==> src/rtl/aes_round_ctrl.sv <==
// AES-128 round sequencer: drives the shared addroundkey unit and the round-transform
// unit through one encryption (ARK, then NR x {RT, ARK}) with per-step timeout.
module aes_round_ctrl #(
  parameter int NR       = 10,
  parameter int WAIT_MAX = 15
) (
  input  logic         clk,
  input  logic         rst,
  input  logic         start,
  input  logic [127:0] block_in,
  output logic         busy,
  output logic         done,
  output logic         err,
  output logic [127:0] block_out,
  output logic         ark_start,
  output logic [127:0] ark_state,
  output logic [3:0]   ark_round,
  input  logic [127:0] ark_result,
  input  logic         ark_finish,
  output logic         rt_start,
  output logic [127:0] rt_state,
  output logic         rt_last,
  input  logic [127:0] rt_result,
  input  logic         rt_finish
);

  localparam int WW = $clog2(WAIT_MAX + 1);

  localparam logic [2:0] S_IDLE      = 3'd0;
  localparam logic [2:0] S_ARK_ISSUE = 3'd1;
  localparam logic [2:0] S_ARK_WAIT  = 3'd2;
  localparam logic [2:0] S_RT_ISSUE  = 3'd3;
  localparam logic [2:0] S_RT_WAIT   = 3'd4;
  localparam logic [2:0] S_DONE      = 3'd5;

  localparam logic [3:0]    LAST_ROUND = 4'(NR);
  localparam logic [WW-1:0] WAIT_LAST  = WW'(WAIT_MAX - 1);
  localparam logic [WW-1:0] WAIT_ONE   = WW'(1);

  logic [2:0]    state_q, state_d;
  logic [3:0]    round_q, round_d;
  logic [WW-1:0] wait_q, wait_d;
  logic [127:0]  data_q, data_d;
  logic [127:0]  block_out_q, block_out_d;
  logic          err_q, err_d;

  always_comb begin
    state_d     = state_q;
    round_d     = round_q;
    wait_d      = wait_q;
    data_d      = data_q;
    block_out_d = block_out_q;
    err_d       = 1'b0;
    case (state_q)
      S_IDLE: begin
        if (start) begin
          data_d  = block_in;
          round_d = 4'd0;
          state_d = S_ARK_ISSUE;
        end
      end
      S_ARK_ISSUE: begin
        wait_d  = '0;
        state_d = S_ARK_WAIT;
      end
      S_ARK_WAIT: begin
        // A finish on the final wait cycle still wins over the timeout.
        if (ark_finish) begin
          data_d = ark_result;
          if (round_q == LAST_ROUND) begin
            // Load the output register here so block_out is valid during the done pulse.
            block_out_d = ark_result;
            state_d     = S_DONE;
          end else begin
            round_d = round_q + 4'd1;
            state_d = S_RT_ISSUE;
          end
        end else if (wait_q == WAIT_LAST) begin
          err_d   = 1'b1;
          state_d = S_IDLE;
        end else begin
          wait_d = wait_q + WAIT_ONE;
        end
      end
      S_RT_ISSUE: begin
        wait_d  = '0;
        state_d = S_RT_WAIT;
      end
      S_RT_WAIT: begin
        if (rt_finish) begin
          data_d  = rt_result;
          state_d = S_ARK_ISSUE;
        end else if (wait_q == WAIT_LAST) begin
          err_d   = 1'b1;
          state_d = S_IDLE;
        end else begin
          wait_d = wait_q + WAIT_ONE;
        end
      end
      S_DONE: begin
        state_d = S_IDLE;
      end
      default: begin
        state_d = S_IDLE;
      end
    endcase
  end

  always_ff @(posedge clk) begin
    if (!rst) begin
      state_q     <= S_IDLE;
      round_q     <= 4'd0;
      wait_q      <= '0;
      data_q      <= '0;
      block_out_q <= '0;
      err_q       <= 1'b0;
    end else begin
      state_q     <= state_d;
      round_q     <= round_d;
      wait_q      <= wait_d;
      data_q      <= data_d;
      block_out_q <= block_out_d;
      err_q       <= err_d;
    end
  end

  assign busy      = (state_q != S_IDLE);
  assign done      = (state_q == S_DONE);
  assign err       = err_q;
  assign block_out = block_out_q;
  assign ark_start = (state_q == S_ARK_ISSUE);
  assign ark_state = data_q;
  assign ark_round = round_q;
  assign rt_start  = (state_q == S_RT_ISSUE);
  assign rt_state  = data_q;
  assign rt_last   = ((state_q == S_RT_ISSUE) || (state_q == S_RT_WAIT)) && (round_q == LAST_ROUND);

endmodule

==> config.mk <==
export PLATFORM = ihp-sg13g2
export DESIGN_NAME = aes_round_ctrl
export DESIGN_NICKNAME = d
export VERILOG_FILES = /design/src/rtl/aes_round_ctrl.sv
export SDC_FILE = /design/constraint.sdc
export NUM_CORES = 1
export LEC_CHECK = 0
export BUFFER_PORTS_ARGS = -buffer_cell sg13g2_buf_1
export CAP_MARGIN = 20
export CELL_PAD_IN_SITES_DETAIL_PLACEMENT = 1
export CELL_PAD_IN_SITES_GLOBAL_PLACEMENT = 2
export CORE_MARGIN = 25
export CORE_UTILIZATION = 31
export DETAILED_ROUTE_END_ITERATION = 10
export PLACE_DENSITY = 0.84
export SLEW_MARGIN = 20
export SYNTH_ARGS = -nofsm -noshare
export SYNTH_HDL_FRONTEND = slang
export SYNTH_SLANG_ARGS = --single-unit
==> constraint.sdc <==
create_clock -name clk -period 2.3 [get_ports clk]
set_input_delay 0.46 -clock clk [delete_from_list [all_inputs] [get_ports clk]]
set_output_delay 0.46 -clock clk [all_outputs]
set_load 0.05 [all_outputs]
==> flow_metrics.py, run 1 <==
metrics = {
    "final_layout": {
        "final_cell_mix": "sg13g2_buf_1, sg13g2_dfrbpq_1, sg13g2_tiehi",
        "insertedDiodeCount": 0,
        "final-instance-count-excl-fill": 2798,
        "num-nets-final": 3182,
        "syn_to_final_growth_pct": 35.3,
        "layout.cells.most_common": "sg13g2_buf_1",
        "share_of_layout_cells_above_drive_strength_1": 0.0329,
    },
    "sta": {
        "grt_setup_unrepaired": "no",
        "postLayoutSetupSlackWorst_ps": 513,
        "fin_worst_skew_ps": 3.69,
        "period_minus_slack_ps": 1790,
        "max-slew-margin-rel": 0.855,
        "fin_crit_sh": 0.777,
        "final_count_of_hold_timing_violations": 0,
        "max_fanout_violation_count": 0,
        "maxSlewViolCount": 0,
        "worst_hold_slack_ps": 303,
        "slew_of_the_pin_with_the_lowest_slew_margin_ps": 362,
        "report.final.setup_viol": 0,
        "max_clock_freq_ghz": 0.560,
        "tns_ps": 0,
    },
    "power_and_ir_drop": {
        "largest_vdd_supply_drop_mv": 8.31,
        "leakagePower_uw": 3.05,
        "p_per_area_nw_per_um2": 384,
        "total_power_uw": 14200,
    },
    "synth": {
        "synth_top_area_share": 0.480,
        "synthSimpleGateAreaFrac": 0.143,
        "synth.yosys.seq_area_share": 0.480,
        "post_synth_xor_area_fraction": 0.00159,
        "synth_area_per_cell_um2": 16.1,
        "synth_comb_area_leader": "compound AO/OA/AOI/OAI gates",
        "ys_types": 27,
        "syn-cell-area_um2": 27400,
        "muxShareOfSynthArea": 0.00199,
        "netlist_instances": 1695,
        "netlist.top_cell.by_area": "sg13g2_dfrbpq_1",
        "synth_seq_cells": 268,
        "ys_dominant_reg_cell": "sg13g2_dfrbpq_1",
        "synth_compound_gate_area_share": 0.269,
        "synth_top_cells_by_area": "sg13g2_dfrbpq_1, sg13g2_a221oi_1, sg13g2_a21oi_1",
        "ys_warn_count": 1,
    },
    "clock_network": {
        "cts.sinks": 268,
        "number_of_hold_repair_buffers_added_at_the_cts_stage": 0,
        "cts.repair_timing.setup_buffer_count": 0,
        "root_buffer": "sg13g2_buf_16",
        "worst_skew_late_latency_ps": 270,
        "clock_tree_buf_depth": 3,
        "numCtsBuffers": 43,
        "clock_tree_from_tritoncts": "built",
        "ctsResizeCount": 0,
        "cts.reportedPaths.clkPinSlew_ps": 30,
        "htree_levels": 3,
    },
    "routing": {
        "via_count": 16998,
        "drtPass1Iterations": 5,
        "vias_per_cell": 6.08,
        "detailedRoute.firstIterationViolations": 1289,
        "routed_len_inst_um": 40.2,
        "final_ant_viol_nets": 0,
        "post-route-drc-count": 0,
        "routed_wirelength_um": 113000,
    },
    "setup_path": {
        "worstRegToRegCells": 8,
        "crit_fanout": 8,
        "worstSetupStartpointType": "flop",
        "crit_path_max_incr_delay_ps": 250,
        "critPathCaptureType": "primary output",
        "regToRegStartpoint": "state_q[1]",
        "cp_buf_inv_count": 3,
        "critical_path_at_ps": 1330,
        "crit_path_cell_trace": "inv_2 -> buf_2 -> nand3_1 -> a21oi_1 -> buf_8",
        "rr_endpoint": "block_out[60]",
        "path_delay_family": "buffers and inverters",
        "critPathKind": "flop to primary output",
        "critPathRequiredTime_ps": 1840,
        "reg2reg_setup_slack_ps": 610,
        "cp_slowest_cell": "sg13g2_dfrbpq_1",
    },
    "die": {
        "placementRows": 78,
        "start_util": 0.313,
        "die_x_extent_um": 347,
        "floorplan.die_area_um2": 121000,
        "tapCellCount": 0,
        "die_outline_height_um": 347,
        "core_area_um2": 87500,
        "io_pins": 783,
    },
    "global_route": {
        "total_gr_overflow": 0,
        "first_global_vias": 18273,
        "grt_util_all_layers": 0.118,
        "global_route_wire_length_before_repair_um": 157000,
        "largest_net_degree_at_the_start_of_global_routing": 9,
        "antenna_found_initial": 2,
    },
    "worst_hold_path": {
        "hold_depth": 2,
        "holdPathEnd": "block_out[84]",
        "type_of_the_most_critical_hold_path": "flop to flop",
        "critical_hold_path_startpoint": "block_out[84]",
    },
    "place": {
        "finalWeightedCongestion": 0.676,
        "hpwl_um": 97700,
        "dpl_worst_slack_ps": 464,
        "dp_cells": 2748,
        "placement.io_buffers": 782,
    },
    "status": {
        "outcome": "completed",
    },
    "job": {
        "drv.max_cap_violation_count": 0,
    },
}
-- report_power, final --
| group | total (uW) | switching (uW) | internal [uW] |
|---|---|---|---|
| Clock | 4630 | 1530 | 3100 |
| Sequential | 6840 | 170 | 6670 |
| Combinational | 2750 | 1990 | 760 |
| Total | 14200 | 3690 | 10500 |
-- logic make-up after synthesis --
kind of cell,count (synthesis)
and+or+nand+nor,435
xor gates and xnor gates,3
buffers and inverters,328
muxes,3
DFF,268
AOI/OAI and AO/OA,657
other,1
-- per-stage QoR --
step / instance area, um^2 / utilization
floorplan: 29300 / -
detailed placement: 34800 / 0.398
global route: 37000 / 0.423
finish: 37000 / 0.423
global placement: 34800 / 0.398
CTS: 37000 / 0.423
-- worst max-delay path by stage --
stage                     depth (start not counted)       endpoint         start
after floorplan                                   6        rt_last  ark_round[1]
after global placement                            8  block_out[44]    ark_finish
after detailed placement                          8  block_out[44]    ark_finish
after CTS                                         5        rt_last    state_q[2]
after global routing                              5        rt_last    state_q[2]
final                                             5        rt_last    state_q[2]
-- tightest hold or removal path, cell delays in order (launching register included) --
cell             delay (ps)
sg13g2_dfrbpq_1         170
sg13g2_o21ai_1           40
sg13g2_a21oi_1           50
-- sequential cells by signal (all words and copies together) (netlist names) --
register	cells
ark_round	4
ark_state	128
block_out	128
err	1
state_q	3
wait_q	4
-- layout make-up --
class | instances | area, um^2
clock inverters | 1 | 10.9
repair buffers | 1108 | 8320
multi-input cells | 1098 | 11400
clock buffers | 49 | 2220
inverters | 6 | 36.3
tie cells | 268 | 1950
flip-flops and latches | 268 | 13100
fillers | 6379 | 50400
-- cell usage after synthesis, types with 2 or more instances --
library cell	number
sg13g2_a21oi_1	265
sg13g2_buf_4	9
sg13g2_dfrbpq_1	268
sg13g2_buf_8	16
sg13g2_a22oi_1	3
sg13g2_nand3b_1	2
sg13g2_inv_2	2
sg13g2_nor2b_1	8
sg13g2_inv_1	4
sg13g2_nand4_1	2
sg13g2_buf_1	207
sg13g2_nand2_1	266
sg13g2_xnor2_1	2
sg13g2_o21ai_1	134
sg13g2_nor3_1	4
sg13g2_a221oi_1	255
sg13g2_and2_1	2
sg13g2_mux2_1	3
sg13g2_nand2b_1	2
sg13g2_nor2_2	2
sg13g2_nor2_1	12
sg13g2_nand3_1	7
sg13g2_buf_2	90
sg13g2_or3_1	127
-- metal layers --
| layer | up-vias | routed length (um) | GRT usage | part of all wire |
|---|---|---|---|---|
| Metal4 | 7 | 3860 | 0.00435 | 0.034 |
| Metal5 | - | 22 | 0 | 0.00020 |
| Metal2 | 8153 | 53700 | 0.265 | 0.48 |
| Metal1 | 8352 | - | - | - |
| Metal3 | 486 | 55000 | 0.206 | 0.49 |
Power figures use the tool's default switching activity.
==> run 2, diff against run 1 <==
--- a/config.mk
+++ b/config.mk
@@ -5,14 +5,15 @@
 export SDC_FILE = /design/constraint.sdc
 export NUM_CORES = 1
 export LEC_CHECK = 0
+export ABC_AREA = 1
 export BUFFER_PORTS_ARGS = -buffer_cell sg13g2_buf_1
 export CAP_MARGIN = 20
 export CELL_PAD_IN_SITES_DETAIL_PLACEMENT = 1
 export CELL_PAD_IN_SITES_GLOBAL_PLACEMENT = 2
 export CORE_MARGIN = 25
-export CORE_UTILIZATION = 31
+export CORE_UTILIZATION = 26
 export DETAILED_ROUTE_END_ITERATION = 10
-export PLACE_DENSITY = 0.84
+export PLACE_DENSITY = 0.78
 export SLEW_MARGIN = 20
 export SYNTH_ARGS = -nofsm -noshare
 export SYNTH_HDL_FRONTEND = slang
==> constraint.sdc (replaced) <==
create_clock -name clk -period 1.5 [get_ports clk]
set_input_delay 0.3 -clock clk [delete_from_list [all_inputs] [get_ports clk]]
set_output_delay 0.3 -clock clk [all_outputs]
set_load 0.05 [all_outputs]
==> run 2 against run 1 <==
  * Core utilization shrank 6.6 points
  * Setup slack lost 390 ps
  * Register-to-register slack lost 480 ps
  * Critical path type is now flop to flop
  * Critical path depth grew 4
  * Area after synthesis shrank 1.1%
  * First-iteration DRC count shrank 46%
  * Flip-flop and latch count is the same
  * Synthesized cell count grew 13%
  * Sequential power grew 65%
==> flow_metrics.py, run 2 <==
metrics = {
    "place": {
        "hpwl_um": 89200,
        "dpl_worst_slack_ps": 65.8,
        "placement.io_buffers": 782,
        "dp_cells": 2958,
        "post_dp_cell_area_um2": 34300,
        "finalWeightedCongestion": 0.663,
    },
    "job": {
        "drv.max_cap_violation_count": 0,
    },
    "synth": {
        "synth_area_per_cell_um2": 14.1,
        "netlist_instances": 1914,
        "synth_seq_cells": 268,
        "synthMostInstantiatedCell": "sg13g2_inv_1",
        "muxShareOfSynthArea": 0,
        "netlist_top_cells_count": "sg13g2_inv_1, sg13g2_nor2_1, sg13g2_dfrbpq_1",
        "syn-cell-area_um2": 27100,
        "synthSimpleGateAreaFrac": 0.168,
        "ys_dominant_reg_cell": "sg13g2_dfrbpq_1",
        "synth_top_cells_by_area": "sg13g2_dfrbpq_1, sg13g2_o21ai_1, sg13g2_nor2_1",
        "post_synth_xor_area_fraction": 0,
        "synth_top_area_share": 0.485,
        "synth_compound_gate_area_share": 0.186,
        "synth_comb_area_leader": "compound AO/OA/AOI/OAI gates",
        "synth.yosys.seq_area_share": 0.485,
        "ys_types": 25,
        "netlist.top_cell.by_area": "sg13g2_dfrbpq_1",
        "ys_warn_count": 1,
    },
    "power_and_ir_drop": {
        "p_per_area_nw_per_um2": 689,
        "intPower_uw": 17400,
        "seqPwrFrac": 0.446,
        "leakagePower_uw": 3.99,
        "p_switching_uw": 7850,
        "clkPwrFrac": 0.284,
        "largest_vdd_supply_drop_mv": 16.0,
        "power_frac_comb": 0.270,
        "power_switching_share": 0.311,
    },
    "status": {
        "outcome": "completed",
    },
    "final_layout": {
        "postLayoutCoreUtil": 0.357,
        "final_cell_mix": "sg13g2_buf_1, sg13g2_inv_1, sg13g2_nor2_1, sg13g2_tiehi, sg13g2_dfrbpq_1",
        "final-instance-count-excl-fill": 3010,
        "num-nets-final": 3394,
        "syn_to_final_growth_pct": 35.0,
        "layout.cells.most_common": "sg13g2_buf_1",
        "share_of_layout_cells_above_drive_strength_1": 0.0515,
        "final_area_um2": 36600,
        "insertedDiodeCount": 0,
    },
    "clock_network": {
        "worst_skew_late_latency_ps": 280,
        "clock_tree_from_tritoncts": "built",
        "htree_levels": 3,
        "cts.reportedPaths.clkPinSlew_ps": 30,
        "number_of_hold_repair_buffers_added_at_the_cts_stage": 0,
        "root_buffer": "sg13g2_buf_16",
        "cts.sinks": 268,
        "clock_tree_buf_depth": 3,
        "numCtsBuffers": 43,
    },
    "routing": {
        "vias_per_cell": 5.13,
        "routed_len_inst_um": 33.8,
        "detailedRoute.firstIterationViolations": 701,
        "via_count": 15433,
        "drtPass1Iterations": 4,
        "routed_wirelength_um": 102000,
        "post-route-drc-count": 0,
        "final_ant_viol_nets": 0,
    },
    "sta": {
        "grt_setup_unrepaired": "yes",
        "report.final.setup_viol": 0,
        "max_clock_freq_ghz": 0.729,
        "final_count_of_hold_timing_violations": 0,
        "fin_crit_sh": 0.915,
        "period_minus_slack_ps": 1370,
        "max-slew-margin-rel": 0.859,
        "max_fanout_violation_count": 0,
        "fin_worst_skew_ps": 6.49,
        "postLayoutSetupSlackWorst_ps": 128,
        "slew_of_the_pin_with_the_lowest_slew_margin_ps": 353,
        "maxSlewViolCount": 0,
    },
    "die": {
        "floorplan.die_area_um2": 139000,
        "start_util": 0.265,
        "core_area_um2": 102000,
        "io_pins": 783,
        "die_outline_height_um": 373,
        "die_x_extent_um": 373,
        "placementRows": 84,
        "tapCellCount": 0,
    },
    "setup_path": {
        "crit_fanout": 8,
        "critical_path_at_ps": 1530,
        "critPathCaptureType": "flop",
        "critPathKind": "flop to flop",
        "worstSetupStartpointType": "flop",
        "critPathRequiredTime_ps": 1660,
    },
    "global_route": {
        "largest_net_degree_at_the_start_of_global_routing": 9,
        "total_gr_overflow": 0,
        "first_global_vias": 16643,
        "global_route_wire_length_before_repair_um": 141000,
        "grt_util_all_layers": 0.0920,
        "antenna_found_initial": 0,
    },
    "worst_hold_path": {
        "type_of_the_most_critical_hold_path": "primary input to flop",
    },
}
run 2: cell types whose count changed in the layout (fill, tap and decap cells not counted), moves of 125 or more:
cell and delta:
sg13g2_or3_1 -127, sg13g2_nor2_1 +256, sg13g2_inv_1 +269, sg13g2_a22oi_1 +125, sg13g2_a21oi_1 -125, sg13g2_o21ai_1 +125
sg13g2_a221oi_1 -255, sg13g2_nand2b_1 +131
run 2: final cells by class:
| class | count | area (um^2) |
|---|---|---|
| timing repair buffer | 1038 | 8140 |
| fill | 7754 | 65700 |
| sequential | 268 | 13100 |
| clock buffer | 49 | 2220 |
| inverter | 275 | 1500 |
| multi-input combinational | 1111 | 9600 |
| clock inverter | 1 | 10.9 |
| tie | 268 | 1950 |
run 2: power by group through the flow:
stage,registers [uW],clock network (uW),logic [uW]
floorplan,12300,0,4030
global placement,11300,0,6780
detailed placement,11400,0,6840
CTS,11300,7280,6870
global route,11400,7550,7360
finish,11300,7160,6790
run 2: cell families after synthesis:
family,after synthesis
other,1
buffers and inverters,534
DFF,268
and+or+nand+nor,582
AOI/OAI and AO/OA,529
run 2: what timing repair did:
action / 4_1_cts / 5_1_grt
setup endpoints to repair: 3 / 4
pin swaps: 0 / 0
setup buffers: 0 / 2
resized for setup: 4 / 6
run 2: routing by layer:
layer	wire length (um)	GRT usage
Metal2	50300	0.207
Metal3	50200	0.164
Metal4	1340	0.00113
Metal5	0	0
run 2: critical path, cell delays in order, from the launching register on:
cell and delay, ps:
sg13g2_dfrbpq_1 240, sg13g2_nor2_1 130, sg13g2_nand2_2 120, sg13g2_nand2_2 90
sg13g2_buf_8 110, sg13g2_buf_4 120, sg13g2_buf_1 170, sg13g2_o21ai_1 130
sg13g2_nor2_1 90, sg13g2_nor2_1 50
run 2: path summary, 6_finish.rpt:
| path | startpoint | slack, ps | cells past startpoint | endpoint |
|---|---|---|---|---|
| hold / removal | ark_result[86] | 240 | 3 | block_out[86] |
| setup reg to reg | state_q[1] | 130 | 9 | ark_state[108] |
| hold reg to reg | block_out[29] | 280 | 2 | block_out[29] |
| setup / recovery | state_q[1] | 130 | 9 | ark_state[108] |
run 2: through the flow:
step	hold WS [ps]	TNS, ps	total power, uW
2_1_floorplan	305	0	16400
3_3_place_gp	274	0	18100
3_5_place_dp	279	0	18200
4_1_cts	179	-12.7	25400
5_1_grt	193	-7.25	26300
6_report	244	0	25200
==> run 3, diff against run 2 <==
==> constraint.sdc (replaced) <==
create_clock -name clk -period 1.5 [get_ports clk]
set_input_delay 0.075 -clock clk [delete_from_list [all_inputs] [get_ports clk]]
set_output_delay 0.075 -clock clk [all_outputs]
set_load 0.05 [all_outputs]
==> run 3 against run 2 <==
  * Setup slack barely moved
  * Routed wire length rose by 3.6%
  * Register-to-register slack hardly changed
  * Worst hold slack lost 200 ps
  * Critical path depth decreased by 4
  * First-iteration DRC count grew 8.1%
  * Largest power group unchanged
==> flow_metrics.py, run 3 (same netlist as run 2, synthesis figures left out) <==
metrics = {
    "routing": {
        "drtPass1Iterations": 4,
        "post-route-drc-count": 0,
        "routed_len_inst_um": 34.4,
        "via_count": 15688,
        "routed_wirelength_um": 106000,
        "final_ant_viol_nets": 0,
        "detailedRoute.firstIterationViolations": 758,
        "vias_per_cell": 5.12,
    },
    "setup_path": {
        "critPathRequiredTime_ps": 1420,
        "worstRegToRegCells": 9,
        "critPathKind": "flop to primary output",
        "cp_buf_inv_count": 3,
        "path_delay_family": "buffers and inverters",
        "rr_endpoint": "ark_state[16]",
        "worstSetupStartpointType": "flop",
        "crit_path_cell_trace": "inv_1 -> nor2_1 -> inv_1 -> nor2_1 -> buf_1",
        "reg2reg_setup_slack_ps": 140,
        "critPathCaptureType": "primary output",
        "crit_fanout": 6,
        "cp_slowest_cell": "sg13g2_buf_1",
        "critical_path_at_ps": 1300,
        "regToRegStartpoint": "state_q[0]",
        "crit_path_max_incr_delay_ps": 320,
    },
    "sta": {
        "final_count_of_hold_timing_violations": 0,
        "report.final.setup_viol": 0,
        "maxSlewViolCount": 0,
        "tns_ps": 0,
        "fin_worst_skew_ps": 6.50,
        "max_clock_freq_ghz": 0.729,
        "period_minus_slack_ps": 1370,
        "fin_crit_sh": 0.915,
        "grt_setup_unrepaired": "no",
        "max-slew-margin-rel": 0.860,
        "slew_of_the_pin_with_the_lowest_slew_margin_ps": 351,
        "max_fanout_violation_count": 0,
    },
    "worst_hold_path": {
        "holdPathEnd": "block_out[64]",
        "critical_hold_path_startpoint": "ark_result[64]",
        "type_of_the_most_critical_hold_path": "primary input to flop",
        "hold_depth": 3,
    },
    "die": {
        "io_pins": 783,
        "core_area_um2": 102000,
        "floorplan.die_area_um2": 139000,
        "die_outline_height_um": 373,
        "tapCellCount": 0,
        "start_util": 0.265,
        "die_x_extent_um": 373,
        "placementRows": 84,
    },
    "place": {
        "dp_cells": 2934,
        "post_dp_cell_area_um2": 34000,
        "finalWeightedCongestion": 0.669,
        "hpwl_um": 90900,
        "placement.io_buffers": 782,
    },
    "global_route": {
        "largest_net_degree_at_the_start_of_global_routing": 9,
        "total_gr_overflow": 0,
        "grt_util_all_layers": 0.0953,
        "antenna_found_initial": 1,
        "globalRoutemetal2Util": 0.214,
        "grt_util_metal3": 0.171,
        "first_global_vias": 16963,
        "grt_util_metal4": 0.000152,
        "gr-max-usage-layer": "Metal2",
        "global_route_wire_length_before_repair_um": 145000,
    },
    "clock_network": {
        "cts.reportedPaths.clkPinSlew_ps": 20,
        "clock_tree_buf_depth": 3,
        "worst_skew_late_latency_ps": 280,
        "cts.sinks": 268,
        "numCtsBuffers": 43,
        "htree_levels": 3,
        "root_buffer": "sg13g2_buf_16",
        "clock_tree_from_tritoncts": "built",
    },
    "power_and_ir_drop": {
        "p_per_area_nw_per_um2": 675,
        "leakagePower_uw": 3.94,
        "largest_vdd_supply_drop_mv": 8.26,
    },
    "final_layout": {
        "syn_to_final_growth_pct": 38.9,
        "final_area_um2": 37600,
        "final_cell_mix": "sg13g2_buf_1, sg13g2_inv_1, sg13g2_nor2_1",
        "insertedDiodeCount": 0,
        "share_of_layout_cells_above_drive_strength_1": 0.0492,
        "num-nets-final": 3451,
        "final-instance-count-excl-fill": 3067,
        "layout.cells.most_common": "sg13g2_buf_1",
    },
    "status": {
        "outcome": "completed",
    },
    "job": {
        "drv.max_cap_violation_count": 0,
    },
}
-- run 3: worst max path at each step --
stage                          start             end  slack (ps)  depth (start not counted)
final                     state_q[0]        rt_start         130                          5
after global routing      state_q[2]   ark_state[72]           2                         11
after CTS                 state_q[0]         rt_last          20                          7
after detailed placement  state_q[0]  block_out[113]          90                          9
after global placement    state_q[1]   ark_state[83]         130                          9
after floorplan           state_q[0]         rt_last         190                          6
-- run 3: worst register-to-register path: cells and delay by family (launching register included) --
family / cells / stage delay [ps]
simple gates: 4 / 360
compound gates: 2 / 200
flops: 1 / 210
buf+inv: 3 / 460
-- run 3: area by class of cell --
cell class                 count  area [um^2]
clock inverter                 1         10.9
sequential                   268        13100
inverter                     275         1500
timing repair buffer        1095         9200
multi-input combinational   1111         9590
clock buffer                  49         2220
tie                          268         1950
fill                        7694        64700
-- run 3: timing repair --
action	in CTS	in global routing
setup buffers	0	2
setup endpoints to repair	0	39
resized for setup	0	14
hold buffers	81	0
endpoints found under the hold margin	81	0
-- run 3: where the power goes --
part / switching [uW] / total (uW) / internal (uW)
clock: 2400 / 7160 / 4760
sequential: 488 / 11200 / 10700
combinational: 4990 / 6980 / 1990
-- run 3: through the flow --
| stage | power, uW | setup slack (ps) | hold WS, ps | util |
|---|---|---|---|---|
| finish | 25400 | 128 | 46.3 | 0.368 |
| global route | 26400 | 2.06 | 14.5 | 0.368 |
| CTS | 25600 | 17.4 | 0.170 | 0.367 |
| detailed placement | 18200 | 86.0 | 277 | 0.332 |
| global placement | 18100 | 125 | 274 | 0.332 |
| floorplan | 16300 | 194 | 216 | - |
-- run 3: routing by layer --
layer   part of all wire  wire length (um)  vias to the layer above
Metal2              0.48             51100                     7249
Metal1                 -                 -                     8231
Metal3              0.50             52900                      206
Metal4             0.014              1450                        2
Metal5           0.00012                13                        -
